`config.mk`:
```
export PLATFORM = ihp-sg13g2
export DESIGN_NAME = crc_frame_tx
export DESIGN_NICKNAME = d
export VERILOG_FILES = /design/src/rtl/crc_pkg.sv /design/src/rtl/crc_frame_tx_lfsr.sv /design/src/rtl/crc_frame_tx.sv
export SDC_FILE = /design/constraint.sdc
export NUM_CORES = 1
export LEC_CHECK = 0
export ABC_CLOCK_PERIOD_IN_PS = 1750
export BUFFER_PORTS_ARGS = -buffer_cell sg13g2_buf_2
export CAP_MARGIN = 15
export CORE_MARGIN = 22
export CORE_UTILIZATION = 48
export DETAILED_ROUTE_END_ITERATION = 8
export PLACE_DENSITY = 0.67
export SYNTH_ARGS = -nofsm -noshare
export SYNTH_HDL_FRONTEND = slang
export SYNTH_HIERARCHICAL = 1
export SYNTH_SLANG_ARGS = --single-unit
```
`constraint.sdc`:
```
create_clock -name clk -period 1.75 [get_ports clk]
set_input_delay 0.35 -clock clk [delete_from_list [all_inputs] [get_ports clk]]
set_output_delay 0.35 -clock clk [all_outputs]
set_load 0.02 [all_outputs]
```
`src/rtl/crc_pkg.sv`:
```
// Shared constants, state encoding and per-kind helpers for the CRC transmit framer.
// A frame kind selects the data width, the generator polynomial and the codeword byte count.
package crc_pkg;

    localparam int unsigned DATA_W = 20;
    localparam int unsigned REM_W  = 10;
    localparam int unsigned CW_W   = 32;
    localparam int unsigned BYTE_W = 8;
    localparam int unsigned CNT_W  = 5;
    localparam int unsigned IDX_W  = 2;

    localparam logic [1:0] KIND8    = 2'd0;
    localparam logic [1:0] KIND16   = 2'd1;
    localparam logic [1:0] KIND_BAD = 2'd2;
    localparam logic [1:0] KIND20   = 2'd3;

    // Generators are stored without their x^r term; that term only drives the feedback.
    localparam logic [REM_W-1:0] G8_LO  = 10'h003;
    localparam logic [REM_W-1:0] G16_LO = 10'h007;
    localparam logic [REM_W-1:0] G20_LO = 10'h233;

    localparam logic [CNT_W-1:0] N8  = 5'd8;
    localparam logic [CNT_W-1:0] N16 = 5'd16;
    localparam logic [CNT_W-1:0] N20 = 5'd20;

    localparam logic [IDX_W-1:0] LAST8  = 2'd1;
    localparam logic [IDX_W-1:0] LAST16 = 2'd2;
    localparam logic [IDX_W-1:0] LAST20 = 2'd3;

    typedef enum logic [1:0] {
        IDLE = 2'd0,
        CRC  = 2'd1,
        EMIT = 2'd2,
        DONE = 2'd3
    } state_e;

    function automatic logic kind_legal(input logic [1:0] k);
        return k != KIND_BAD;
    endfunction

    function automatic logic [CNT_W-1:0] kind_nbits(input logic [1:0] k);
        case (k)
            KIND8:   return N8;
            KIND16:  return N16;
            default: return N20;
        endcase
    endfunction

    function automatic logic [REM_W-1:0] kind_poly(input logic [1:0] k);
        case (k)
            KIND8:   return G8_LO;
            KIND16:  return G16_LO;
            default: return G20_LO;
        endcase
    endfunction

    function automatic logic [REM_W-1:0] kind_rmask(input logic [1:0] k);
        case (k)
            KIND8:   return 10'h00F;
            KIND16:  return 10'h0FF;
            default: return 10'h3FF;
        endcase
    endfunction

    function automatic logic [DATA_W-1:0] kind_dmask(input logic [1:0] k);
        case (k)
            KIND8:   return 20'h000FF;
            KIND16:  return 20'h0FFFF;
            default: return 20'hFFFFF;
        endcase
    endfunction

    function automatic logic [IDX_W-1:0] kind_last_byte(input logic [1:0] k);
        case (k)
            KIND8:   return LAST8;
            KIND16:  return LAST16;
            default: return LAST20;
        endcase
    endfunction

    // Codeword left-justified into 32 bits; unused low bits are zero padding.
    function automatic logic [CW_W-1:0] cw_align(input logic [1:0] k,
                                                 input logic [DATA_W-1:0] d,
                                                 input logic [REM_W-1:0] r);
        case (k)
            KIND8:   return {d[7:0], r[3:0], 20'h00000};
            KIND16:  return {d[15:0], r[7:0], 8'h00};
            default: return {d, r, 2'b00};
        endcase
    endfunction

    function automatic logic [BYTE_W-1:0] cw_byte(input logic [CW_W-1:0] cw,
                                                  input logic [IDX_W-1:0] idx);
        case (idx)
            2'd0:    return cw[31:24];
            2'd1:    return cw[23:16];
            2'd2:    return cw[15:8];
            default: return cw[7:0];
        endcase
    endfunction

endpackage

```
`src/rtl/crc_frame_tx_lfsr.sv`:
```
// Bit-serial CRC remainder engine, sized for the widest generator and masked to the active degree.
module crc_serial_lfsr
    import crc_pkg::*;
(
    input  logic             clk,
    input  logic             rst,
    input  logic             clear,
    input  logic             shift_en,
    input  logic             bit_in,
    input  logic [1:0]       kind,
    output logic [REM_W-1:0] rem
);

    logic [REM_W-1:0] rem_q;
    logic [REM_W-1:0] rem_d;
    logic             msb_c;
    logic             fb_c;

    // Feedback tap sits at bit r-1 of the active degree.
    always_comb begin
        case (kind)
            KIND8:   msb_c = rem_q[3];
            KIND16:  msb_c = rem_q[7];
            default: msb_c = rem_q[9];
        endcase
        fb_c  = bit_in ^ msb_c;
        rem_d = rem_q;
        if (clear) begin
            rem_d = '0;
        end else if (shift_en) begin
            rem_d = ((rem_q << 1) ^ (fb_c ? kind_poly(kind) : '0)) & kind_rmask(kind);
        end
    end

    always_ff @(posedge clk) begin
        if (rst) begin
            rem_q <= '0;
        end else begin
            rem_q <= rem_d;
        end
    end

    assign rem = rem_q;

endmodule

```
`src/rtl/crc_frame_tx.sv`:
```
// Transmit CRC framer: latches one data word, computes its remainder bit-serially,
// then streams the left-justified codeword MSB-first over a valid/ready byte interface.
module crc_frame_tx
    import crc_pkg::*;
(
    input  logic              clk,
    input  logic              rst,
    input  logic              start,
    input  logic [1:0]        kind,
    input  logic [DATA_W-1:0] data,
    output logic              busy,
    output logic [BYTE_W-1:0] byte_out,
    output logic              byte_valid,
    input  logic              byte_ready,
    output logic              done,
    output logic              err_kind
);

    state_e              state_q;
    logic [1:0]          kind_q;
    logic [DATA_W-1:0]   data_q;
    logic [CNT_W-1:0]    bit_cnt_q;
    logic [IDX_W-1:0]    byte_idx_q;
    logic                busy_q;
    logic [BYTE_W-1:0]   byte_out_q;
    logic                byte_valid_q;
    logic                done_q;
    logic                err_kind_q;

    logic                accept_c;
    logic                shift_c;
    logic [CNT_W-1:0]    bit_last_c;
    logic [CNT_W-1:0]    bit_idx_c;
    logic                bit_in_c;
    logic [REM_W-1:0]    rem;
    logic [CW_W-1:0]     cw_c;

    always_comb begin
        accept_c   = (state_q == IDLE) && start && kind_legal(kind);
        shift_c    = (state_q == CRC);
        bit_last_c = kind_nbits(kind_q) - 5'd1;
        bit_idx_c  = bit_last_c - bit_cnt_q;
        bit_in_c   = data_q[bit_idx_c];
        cw_c       = cw_align(kind_q, data_q, rem);
    end

    crc_serial_lfsr u_lfsr (
        .clk      (clk),
        .rst      (rst),
        .clear    (accept_c),
        .shift_en (shift_c),
        .bit_in   (bit_in_c),
        .kind     (kind_q),
        .rem      (rem)
    );

    always_ff @(posedge clk) begin
        if (rst) begin
            state_q      <= IDLE;
            kind_q       <= KIND8;
            data_q       <= '0;
            bit_cnt_q    <= '0;
            byte_idx_q   <= '0;
            busy_q       <= 1'b0;
            byte_out_q   <= '0;
            byte_valid_q <= 1'b0;
            done_q       <= 1'b0;
            err_kind_q   <= 1'b0;
        end else begin
            done_q     <= 1'b0;
            err_kind_q <= 1'b0;
            case (state_q)
                IDLE: begin
                    if (start) begin
                        if (!kind_legal(kind)) begin
                            err_kind_q <= 1'b1;
                        end else begin
                            kind_q     <= kind;
                            data_q     <= data & kind_dmask(kind);
                            bit_cnt_q  <= '0;
                            byte_idx_q <= '0;
                            busy_q     <= 1'b1;
                            state_q    <= CRC;
                        end
                    end
                end
                CRC: begin
                    if (bit_cnt_q == bit_last_c) begin
                        state_q <= EMIT;
                    end else begin
                        bit_cnt_q <= bit_cnt_q + 5'd1;
                    end
                end
                EMIT: begin
                    // First EMIT cycle loads byte 0 from the settled remainder.
                    if (!byte_valid_q) begin
                        byte_out_q   <= cw_byte(cw_c, byte_idx_q);
                        byte_valid_q <= 1'b1;
                    end else if (byte_ready) begin
                        if (byte_idx_q == kind_last_byte(kind_q)) begin
                            byte_valid_q <= 1'b0;
                            byte_out_q   <= '0;
                            done_q       <= 1'b1;
                            state_q      <= DONE;
                        end else begin
                            byte_idx_q <= byte_idx_q + 2'd1;
                            byte_out_q <= cw_byte(cw_c, byte_idx_q + 2'd1);
                        end
                    end
                end
                DONE: begin
                    busy_q  <= 1'b0;
                    state_q <= IDLE;
                end
                default: state_q <= IDLE;
            endcase
        end
    end

    assign busy       = busy_q;
    assign byte_out   = byte_out_q;
    assign byte_valid = byte_valid_q;
    assign done       = done_q;
    assign err_kind   = err_kind_q;

endmodule

```
## Word-level counts from Yosys, hierarchy flattened

Cells that the tools add are included.

- Flip-flop bits (word level): 53
- Bits in latches: 0
- RAM bits: 0
- Memory bits (read-only): 0
- Bits of input ports: 26
- Output and inout port bits: 12
- Logic and storage cells: 117
- Memories: 0

- Add/sub/neg operators: 4
- Multiply operators: 0
- Divide/modulo/power cells: 0
- Magnitude comparators: 1
- Equality and inequality tests: 21
- Shift-type cells: 0
- Multiplexer cells: 52
- Bitwise logic cells: 9
- Reduce and logical (&&, ||, !) cells: 19

Operator list:

| kind | number |
|---|---|
| $mux 20 | 4 |
| $pmux 32 s2 | 1 |
| $mux 10 | 5 |
| $pmux 8 s3 | 2 |
| $pmux 10 s2 | 2 |
| $pmux 20 s2 | 1 |
| $mux 2 | 15 |
| $mux 8 | 3 |
| $and 20x20->20 | 1 |
| $pmux 5 s2 | 2 |
| $ne 2x2->1 const B | 8 |
| $mux 5 | 3 |
| $reduce_and 6->1 | 2 |
| $and 10x10->10 | 1 |
| $eq 2x1->1 const B | 5 |
| $logic_not 2->1 | 5 |
| $xor 10x10->10 | 1 |
| $eq 2x2->1 const B | 4 |
| $mux 1 | 8 |
| $pmux 2 s2 | 2 |
| $pmux 2 s4 | 1 |
| $lt 5x6->1 const B | 1 |
| $reduce_and 3->1 | 2 |
| $reduce_bool 2->1 | 3 |
| 17 further kinds | 24 |

## Depth between registers and ports, before layout

Gate-level depths: netlist of the first run.

- Depth in word-level cells: 11
- Depth in mapped cells: 14

## Modules after synthesis

Netlist of the first run, hierarchy kept.

By module, submodules not included:

| module | times used | cells an instance | area an instance (um^2) | seq. area each (um^2) |
|---|---|---|---|---|
| crc_frame_tx | 1 | 403 | 5979.1 | 2106.5 |
| crc_serial_lfsr | 1 | 77 | 1163.0 | 489.9 |

## Worst setup path after synthesis of the first run

Ideal clock, no wire load.

- Path kind: reg2reg
- Start point: register kind_q[0]
- End point: register u_lfsr.rem_q[1] (netlist: u_lfsr/rem[1])
- Library setup time: 0.120 ns
- Arrival time: 1.510 ns
- Data required time: 1.630 ns
- Setup slack: 0.120 ns
- Cell stages (with the launch flop): 13
- Buffers on the path: 2
- Cells stage by stage: dfrbpq_1 -> buf_16 -> nor2_1 -> a22oi_1 -> xor2_1 -> mux2_1 -> o21ai_1 -> nand3_1 -> buf_8 -> or2_2 -> mux2_2 -> a21o_1 -> nand3_1

- Cells in the longest elaborated chain, start to end: 10

RTL lines:

| what | RTL line | RTL |
|---|---|---|
| start, declared | crc_frame_tx.sv:20 | `logic [1:0] kind_q;` |
| start signal, assigned | crc_frame_tx.sv:78 | `kind_q <= kind;` |
| $eq 2x1->1 / $logic_not 2->1 (equally long branches) | crc_pkg.sv:42 | `case (k)` |
| $pmux 5 s2 * | crc_pkg.sv:42 |  |
| $sub 5x1->5 * | crc_frame_tx.sv:41 | `bit_last_c = kind_nbits(kind_q) - 5'd1;` |
| $sub 5x5->5 * | crc_frame_tx.sv:42 | `bit_idx_c = bit_last_c - bit_cnt_q;` |
| $bmux 1 s5 * | crc_frame_tx.sv:43 | `bit_in_c = data_q[bit_idx_c];` |
| $mux 1 (not written as such) * | crc_frame_tx.sv:43 |  |
| net bit_in_c | crc_frame_tx.sv:34 | `logic bit_in_c;` |
| $xor 1x1->1 * | crc_frame_tx_lfsr.sv:26 | `fb_c = bit_in ^ msb_c;` |
| $mux 10 * | crc_frame_tx_lfsr.sv:31 | `rem_d = ((rem_q << 1) ^ (fb_c ? kind_poly(kind) : '0)) & kind_rmask(kind);` |
| $xor 10x10->10 * | crc_frame_tx_lfsr.sv:31 |  |
| $and 10x10->10 * | crc_frame_tx_lfsr.sv:31 |  |
| end signal, assigned | crc_frame_tx_lfsr.sv:39 | `rem_q <= rem_d;` |
| end, declared | crc_frame_tx_lfsr.sv:14 | `logic [REM_W-1:0] rem_q;` |

The timed path passes the listed nets; every way through them passes the cells marked *. The select of a mux whose other input is x is not followed.
A chain may end at the register's enable or synchronous reset.

## Worst setup path in the final report of the first run

- Start point: register bit_cnt_q[3]
- End point: register u_lfsr.rem_q[2] (netlist: u_lfsr/rem[2])

- Cells in the longest elaborated chain, start to end: 7

RTL lines:

| what | RTL line | RTL |
|---|---|---|
| start, declared | crc_frame_tx.sv:22 | `logic [CNT_W-1:0] bit_cnt_q;` |
| start signal, assigned | crc_frame_tx.sv:91 | `bit_cnt_q <= bit_cnt_q + 5'd1;` |
| $sub 5x5->5 | crc_frame_tx.sv:42 |  |
| $bmux 1 s5 | crc_frame_tx.sv:43 |  |
| $mux 1 (not written as such) | crc_frame_tx.sv:43 |  |
| net bit_in_c | crc_frame_tx.sv:34 |  |
| $xor 1x1->1 | crc_frame_tx_lfsr.sv:26 |  |
| $mux 10 | crc_frame_tx_lfsr.sv:31 |  |
| $xor 10x10->10 | crc_frame_tx_lfsr.sv:31 |  |
| $and 10x10->10 | crc_frame_tx_lfsr.sv:31 |  |

The timed path passes the listed nets, and every way through them passes these cells. The select of a mux whose other input is x is not followed.

==> flow_metrics.tcl, run 1 <==
set metrics [dict create \
    cts_hold_buf 0 \
    swShare_pct 19.9 \
    clk_path_buf_depth 2 \
    drt-initial-drc-count 322 \
    hold_path.class "input pin to register" \
    finClkSkew_ns 0.00640 \
    drive_gt1_share_pct 11.1 \
    critical_path_class "register to register" \
    pwr-share-comb_pct 13.5 \
    timing.final.ws_setup_ns 0.113 \
    fanout_violations 0 \
    synth_top_area_share_pct 36.4 \
    numCtsBuffers 9 \
    area_growth_pct 10.2 \
    die_x_um 166 \
    yosys_warnings 4 \
    grt_pass1_vias 3682 \
    place_hpwl_mm 12.5 \
    ys_ff_latch 53 \
    max-vdd-ir-drop_mv 5.07 \
    worst_pin_slew_ns 0.498 \
    fillers 881 \
    grt_pass1_wl_mm 23.9 \
    postSynthAreaPerCell_um2 14.9 \
    clock_latency_ns 0.24 \
    place_congestion 0.515 \
    cts_tree "done" \
    drv_cap 0 \
    netlist_top_cells_count "nand2_1, dfrbpq_1, a21oi_1" \
    fp.dieH_um 166 \
    hold_viol 0 \
    drc 0 \
    grt_usage_pct 7.47 \
    syn_inst 480 \
    finalSetupViolCount 0 \
    grt_overflow_total 0 \
    cts.sinks 53 \
    first_pass_iters 4 \
    wl_per_cell_um 25.7 \
    start_util_pct 48.6 \
    cp_max_fo 7 \
    taps 0 \
    outcome "finished clean" \
    pre_cts_slack_ns 0.0895 \
    cellLeakagePower_nw 447 \
    p_clk_share_pct 18.4 \
    synth_seq_area_share_pct 36.4 \
    cellPowerDensity_nw_per_um2 323 \
    core_area_um2 14700 \
    worstRegToRegCells 11 \
    fmax_mhz 611 \
    yosys-top-cells-area "dfrbpq_1, a21oi_1, nand2_1" \
    cts_htree_levels 3 \
    grt_max_degree 9 \
    clock-root-buffer "buf_4" \
    drtAntennaViolNets 0 \
    yosys.area.top_type "dfrbpq_1" \
    startpoint_type "register" \
    cp-startpoint "bit_cnt_q[3]" \
    wl_mm 15.3 \
    synth_flop_cell "dfrbpq_1" \
    num_vias 3781 \
    cp.required_ns 1.86 \
    antenna_found_initial 0 \
    final_max_slew_viol_count 0 \
    crit_path_end "u_lfsr/rem[2]" \
    finalCriticalPeriod_ns 1.64 \
    antenna_cells 0 \
    num_io_pins 38 \
    cp-end-kind "register" \
    port_buffers 37 \
    fin_tns_setup_ns 0 \
    p_sw_uw 505 \
    r2r_start "bit_cnt_q[3]" \
    yosysMostFrequentCell "nand2_1" \
    r2r_slack_ns 0.11 \
    pwr-share-seq_pct 68.1 \
    rsz0062_at_grt "false" \
    fin_nets 622 \
    core.rowCount 32 \
    arrival_ns 1.75 \
    vias_per_cell 6.33 \
    dieArea_um2 27600 \
    slew_headroom_pct 80.1 \
    p_int_mw 2.04 \
    post-route-period-util_pct 93.6 \
    clk_pin_slew_ns 0.06 \
    r2r-end "u_lfsr/rem[2]" \
    synth.distinct_cells 38 \
    syn_area_um2 7140 \
]
critical path, stage by stage, from the launching register on:
cell	delay, ns
dfrbpq_1	0.27
nor2_2	0.08
a22oi_1	0.13
xor2_1	0.17
mux2_1	0.19
o21ai_1	0.04
nand3_1	0.11
buf_2	0.14
xor2_1	0.12
and3_1	0.15
nor3_1	0.04
nor3_1	0.08
cells by family (layout without fill, tap and decap cells):
group	count (synthesis)	after routing	synth area share, %
compound gates	127	127	18.2
xor+xnor	8	8	1.63
buf+inv	64	130	9.55
flops	53	53	36.4
mux	32	32	10.7
other cells	2	53	0.203
simple gates	194	194	23.4
per-layer routing:
layer,vias up,global-route usage [%],wire length (um)
Metal2,1702,18.4,7240
Metal5,-,0,77
Metal4,6,0.228,1030
Metal3,155,12.0,6980
Metal1,1918,-,-
final cells by class:
type | count | area [um2] | area share (%)
clock buffer | 9 | 131 | 1.66
multi-input combinational | 361 | 3850 | 48.9
clock inverter | 3 | 16.3 | 0.207
sequential | 53 | 2600 | 33.0
inverter | 26 | 149 | 1.89
timing repair buffer | 92 | 744 | 9.45
tie | 53 | 385 | 4.89
metrics by stage:
| step | total power, mW | utilization, % | cells | hold slack [ns] | cell area [um2] |
|---|---|---|---|---|---|
| after global placement | 2.09 | 52.5 | 584 | 0.286 | 7710 |
| after CTS | 2.55 | 53.5 | 596 | 0.263 | 7860 |
| final | 2.54 | 53.6 | 597 | 0.277 | 7870 |
| after global routing | 2.65 | 53.6 | 597 | 0.253 | 7870 |
| after detailed placement | 2.09 | 52.5 | 584 | 0.293 | 7710 |
| after floorplan | 2.02 | - | 531 | 0.280 | 7510 |
power by group through the flow:
stage,registers (mW),clock network (mW),logic [mW]
2_1_floorplan,1.74,0,0.280
3_3_place_gp,1.76,0,0.330
3_5_place_dp,1.76,0,0.334
4_1_cts,1.73,0.487,0.336
5_1_grt,1.73,0.540,0.374
6_report,1.73,0.468,0.342
flip-flops by register name, indices dropped and copies added, names as in the netlist:
register    flops
err_kind        1
byte_out        8
byte_idx_q      2
data_q         20
busy            1
bit_cnt_q       5
state_q         2
done            1
u_lfsr/rem     10
byte_valid      1
kind_q          2
how the worst min path moves through the flow:
stage,start,to,slack (ns),depth (start not counted)
floorplan,data_q[19],data_q[19],0.28,2
global placement,busy,busy,0.29,2
CTS,data[7],data_q[7],0.26,3
global route,data[7],data_q[7],0.25,3
detailed placement,busy,busy,0.29,2
finish,data[7],data_q[7],0.28,3
layout by cell type, fill, tap and decap left out, drive strengths merged:
master  count
buf       101
nand2      59
dfrbpq     53
tiehi      53
a21oi      52
a22oi      30
inv        29
nand3      28
o21ai      27
nor2       25
mux2       23
nor2b      20
and2       15
nor3       15
nand2b     15
a221oi     13
mux4        9
or2         7
xor2        6
a21o        5
nand3b      3
nand4       3
nor4        2
xnor2       2
or4         1
and3        1
timing repair:
item,CTS,global route
resized for setup,0,1
endpoints found under the setup margin,0,5
setup buffers,0,1
Note: power is estimated with default switching activity, not from simulation.
==> inputs of run 2 (changes only) <==
--- a/config.mk
+++ b/config.mk
@@ -8,6 +8,7 @@
 export ABC_CLOCK_PERIOD_IN_PS = 1750
 export BUFFER_PORTS_ARGS = -buffer_cell sg13g2_buf_2
 export CAP_MARGIN = 15
+export CORE_ASPECT_RATIO = 0.9
 export CORE_MARGIN = 22
 export CORE_UTILIZATION = 48
 export DETAILED_ROUTE_END_ITERATION = 8
==> flow_metrics.tcl, run 2 (synthesis results as in run 1) <==
set metrics [dict create \
    outcome "finished clean" \
    drv_cap 0 \
    fmax_mhz 612 \
    num_vias 3731 \
    path_common_cell "nor3_1" \
    worstRegToRegCells 10 \
    dieArea_um2 27600 \
    antenna_cells 0 \
    cp_cell_sequence "mux4_1 > nand3_1 > nand4_1 > nand2_1 > nand3_1 > buf_2 > xnor2_1 > nor3_1 > nor3_1 > nor3_1" \
    dpl.cell_count 580 \
    final_cell_mix "nand2_1, tiehi, a21oi_1, dfrbpq_1, buf_1" \
    slowest_delay_ns 0.31 \
    place_congestion 0.515 \
    pre_cts_slack_ns 0.0646 \
    cp_max_fo 6 \
    vias_per_cell 6.28 \
    largest_reg_flops 20 \
    die_x_um 173 \
    cts_hold_buf 0 \
    numCtsBuffers 9 \
    rsz0062_at_grt "false" \
    final_max_slew_viol_count 0 \
    cts.sinks 53 \
    first_pass_iters 5 \
    placed_cell_area_um2 7680 \
    grt_pass1_vias 3669 \
    hold_path_startpoint "data[2]" \
    finClkSkew_ns 0.00765 \
    clk_pin_slew_ns 0.05 \
    finalSetupViolCount 0 \
    core.rowCount 30 \
    wl_per_cell_um 25.5 \
    fin_area_um2 7850 \
    critical_path_class "register to register" \
    area_growth_pct 9.91 \
    antenna_found_initial 0 \
    final_util_pct 54.0 \
    wl_mm 15.1 \
    place_hpwl_mm 12.3 \
    taps 0 \
    cellLeakagePower_nw 442 \
    r2r-end "u_lfsr/rem[4]" \
    start_util_pct 49.2 \
    clock-root-buffer "buf_4" \
    finalCriticalPeriod_ns 1.63 \
    hold_path.class "input pin to register" \
    fin_tns_setup_ns 0 \
    cellPowerDensity_nw_per_um2 322 \
    grt_pass1_wl_mm 23.7 \
    max-vdd-ir-drop_mv 4.36 \
    post-route-period-util_pct 93.4 \
    cp.required_ns 1.85 \
    clk_path_buf_depth 2 \
    final-instance-count-excl-fill 594 \
    cts_tree "done" \
    grt_max_degree 9 \
    min_to "data_q[2]" \
    drive_gt1_share_pct 11.3 \
    slew_headroom_pct 85.9 \
    worst_pin_slew_ns 0.353 \
    num_io_pins 38 \
    startpoint_type "register" \
    drt-initial-drc-count 339 \
    fin_nets 619 \
    grt_usage_pct 7.57 \
    min_path_cells 3 \
    core_area_um2 14500 \
    r2r_start "bit_cnt_q[0]" \
    clock_latency_ns 0.23 \
    cts_htree_levels 3 \
    r2r_slack_ns 0.12 \
    largest-register "data_q" \
    fanout_violations 0 \
    fp.dieH_um 160 \
    fin_total_pwr_mw 2.52 \
    cp-end-kind "register" \
    arrival_ns 1.73 \
    hold_viol 0 \
    grt_overflow_total 0 \
    timing.final.ws_setup_ns 0.115 \
    cp_slowest_cell "mux4_1" \
    drtAntennaViolNets 0 \
    port_buffers 37 \
    mostFrequentLayoutCell "nand2_1" \
    worst_hold_slack_ns 0.286 \
    drc 0 \
]
[run 2: cell types whose count changed in the layout (fill, tap and decap cells not counted)]
cell      delta
dfrbpq_2     +2
buf_1        -2
buf_2        -1
dfrbpq_1     -2
[run 2: repair_timing]
action                                  CTS  global route
endpoints found under the setup margin    0             7
setup buffers                             0             2
gates resized for setup                   0             4
[run 2: where the power goes]
| part | switching, mW | total, mW | internal, mW |
|---|---|---|---|
| Combinational | 0.182 | 0.338 | 0.155 |
| Sequential | 0.0487 | 1.74 | 1.69 |
| Clock | 0.254 | 0.450 | 0.195 |
[run 2: worst max path at each step]
| stage | start | end | slack (ns) | cells after the start |
|---|---|---|---|---|
| after CTS | kind_q[1] | u_lfsr/rem[4] | 0.05 | 11 |
| after global placement | bit_cnt_q[0] | u_lfsr/rem[9] | 0.18 | 10 |
| after floorplan | kind_q[0] | u_lfsr/rem[1] | 0.12 | 12 |
| after global routing | bit_cnt_q[0] | u_lfsr/rem[9] | 0.004 | 10 |
| final | bit_cnt_q[0] | u_lfsr/rem[4] | 0.12 | 10 |
| after detailed placement | kind_q[1] | u_lfsr/rem[4] | 0.06 | 11 |
[run 2: critical path, delay by kind of cell (launching register included)]
| family | cells | cell delay [ns] |
|---|---|---|
| simple gates | 7 | 0.61 |
| mux | 1 | 0.31 |
| flops | 1 | 0.30 |
| buf+inv | 1 | 0.14 |
| xor+xnor | 1 | 0.12 |
[run 2: area by class of cell]
type,count,area [um2]
sequential,53,2600
fill,848,6680
timing repair buffer,89,720
multi-input combinational,361,3850
clock buffer,9,131
tie,53,385
clock inverter,3,16.3
inverter,26,149
[run 2: layer usage]
metal | routed length [um] | vias up | part of all wire (%) | track usage, %
Metal1 | - | 1913 | - | -
Metal2 | 7180 | 1676 | 47 | 17.2
Metal3 | 7120 | 135 | 47 | 13.2
Metal4 | 739 | 7 | 4.9 | 0.211
Metal5 | 81 | - | 0.54 | 0
==> inputs of run 3 (changes only) <==
--- a/config.mk
+++ b/config.mk
@@ -8,11 +8,13 @@
 export ABC_CLOCK_PERIOD_IN_PS = 1750
 export BUFFER_PORTS_ARGS = -buffer_cell sg13g2_buf_2
 export CAP_MARGIN = 15
+export CELL_PAD_IN_SITES_DETAIL_PLACEMENT = 1
+export CELL_PAD_IN_SITES_GLOBAL_PLACEMENT = 2
 export CORE_ASPECT_RATIO = 0.9
 export CORE_MARGIN = 22
-export CORE_UTILIZATION = 48
+export CORE_UTILIZATION = 40
 export DETAILED_ROUTE_END_ITERATION = 8
-export PLACE_DENSITY = 0.67
+export PLACE_DENSITY_LB_ADDON = 0.1
 export SYNTH_ARGS = -nofsm -noshare
 export SYNTH_HDL_FRONTEND = slang
 export SYNTH_HIERARCHICAL = 1
==> flow_metrics.tcl, run 3 (synthesis results as in run 1) <==
set metrics [dict create \
    dr_wl_metal4_um 180 \
    grt_pass1_wl_mm 26.9 \
    hold_viol 0 \
    cp.required_ns 1.81 \
    first_pass_iters 4 \
    finalSetupViolCount 0 \
    slowest_delay_ns 0.22 \
    drv_cap 0 \
    fin_area_um2 7990 \
    place_congestion 0.494 \
    finClkSkew_ns 0.00343 \
    port_buffers 37 \
    path_delay_family "simple AND/OR/NAND/NOR gates" \
    mostFrequentLayoutCell "nand2_1" \
    path_buf_inv 1 \
    max-vdd-ir-drop_mv 4.68 \
    cp-end-kind "register" \
    wl_mm 17.4 \
    largest_reg_flops 20 \
    dieArea_um2 31600 \
    grt_max_degree 9 \
    crit_path_end "u_lfsr/rem[4]" \
    timing.final.ws_setup_ns 0.133 \
    cp_max_fo 6 \
    r2r_start "bit_cnt_q[3]" \
    worst_pin_slew_ns 0.387 \
    antenna_found_initial 0 \
    core_area_um2 17500 \
    startpoint_type "register" \
    grt_usage_pct 7.59 \
    worstRegToRegCells 11 \
    cts_hold_buf 0 \
    drt-metal2-wl_mm 9.02 \
    taps 0 \
    fmax_mhz 618 \
    post-route-period-util_pct 92.4 \
    area_growth_pct 11.8 \
    fp.dieH_um 171 \
    core.rowCount 33 \
    drtAntennaViolNets 0 \
    outcome "finished clean" \
    r2r-end "u_lfsr/rem[4]" \
    cp.depth 11 \
    place_hpwl_mm 13.8 \
    antenna_cells 0 \
    pre_cts_slack_ns 0.0794 \
    cts_htree_levels 3 \
    slew_headroom_pct 84.6 \
    clock_latency_ns 0.18 \
    critical_path_class "register to register" \
    grt_overflow_total 0 \
    start_util_pct 40.7 \
    final_cell_mix "nand2_1, tiehi, a21oi_1" \
    finalCriticalPeriod_ns 1.62 \
    hold_path.class "register to register" \
    cp_slowest_cell "dfrbpq_1" \
    fin_nets 624 \
    r2r_slack_ns 0.13 \
    final_max_slew_viol_count 0 \
    drc 0 \
    cp_cell_sequence "nor2_2 > a22oi_1 > xor2_1 > mux2_1 > o21ai_1 > nand3_1 > buf_4 > xor2_1 > a21oi_1 > nor3_1 > nor3_1" \
    grt_pass1_vias 4052 \
    route.metal3.wl_mm 8.17 \
    clock-root-buffer "buf_8" \
    cts_tree "done" \
    num_vias 3730 \
    vias_per_cell 6.23 \
    drt-initial-drc-count 174 \
    fanout_violations 0 \
    clk_pin_slew_ns 0.04 \
    wl_per_cell_um 29.0 \
    numCtsBuffers 9 \
    placed_cell_area_um2 7730 \
    cts.sinks 53 \
    largest-register "data_q" \
    die_x_um 185 \
    cp-startpoint "bit_cnt_q[3]" \
    drive_gt1_share_pct 12.0 \
    rsz0062_at_grt "false" \
    cellPowerDensity_nw_per_um2 352 \
    arrival_ns 1.68 \
    num_io_pins 38 \
    clk_path_buf_depth 2 \
    cellLeakagePower_nw 570 \
    fin_tns_setup_ns 0 \
]
-- run 3: cell count changes in the layout (fill, tap and decap cells not counted) --
cell,previous run,this run
buf_8,0,9
buf_4,9,2
buf_2,41,43
buf_1,48,49
dfrbpq_1,51,50
dfrbpq_2,2,3
-- run 3: metrics by stage --
stage	std cells	hold WS (ns)	util (%)	power, mW
after floorplan	531	0.280	-	2.02
after global placement	586	0.290	44.1	2.10
after detailed placement	586	0.294	44.1	2.11
after CTS	598	0.304	45.4	2.83
after global routing	599	0.321	45.5	2.92
final	599	0.297	45.5	2.81
-- run 3: final cells by class --
type,instances,area (um2)
tie,53,385
multi-input combinational,361,3850
inverter,26,149
clock buffer,9,212
timing repair buffer,94,775
fill,1289,9550
sequential,53,2600
clock inverter,3,16.3
-- run 3: tightest hold or removal path, cell delays in order, from the launching register on --
cell and delay [ns]:
dfrbpq_1 0.17, nand2_1 0.03, a21oi_1 0.05
-- run 3: worst min-delay path by stage --
stage,startpoint,to,cells after the start
global placement,byte_out[3],byte_out[3],2
detailed placement,byte_out[0],byte_out[0],2
floorplan,data_q[19],data_q[19],2
CTS,byte_out[0],byte_out[0],2
global route,busy,busy,2
finish,busy,busy,2
-- run 3: per-layer routing --
metal | share of wire [%] | global-route usage, % | vias to the layer above
Metal2 | 52 | 18.0 | 1768
Metal1 | - | - | 1923
Metal4 | 1.0 | 0 | 0
Metal5 | 0 | 0 | -
Metal3 | 47 | 12.9 | 39
-- run 3: timing repair --
| action | in CTS | in global routing |
|---|---|---|
| gates resized for setup | 0 | 7 |
| setup buffers | 0 | 1 |
| setup endpoints to repair | 0 | 8 |
-- run 3: power breakdown --
part,total [mW],switching [mW],internal (mW)
sequential,1.74,0.0483,1.70
combinational,0.355,0.196,0.159
clock,0.714,0.329,0.385
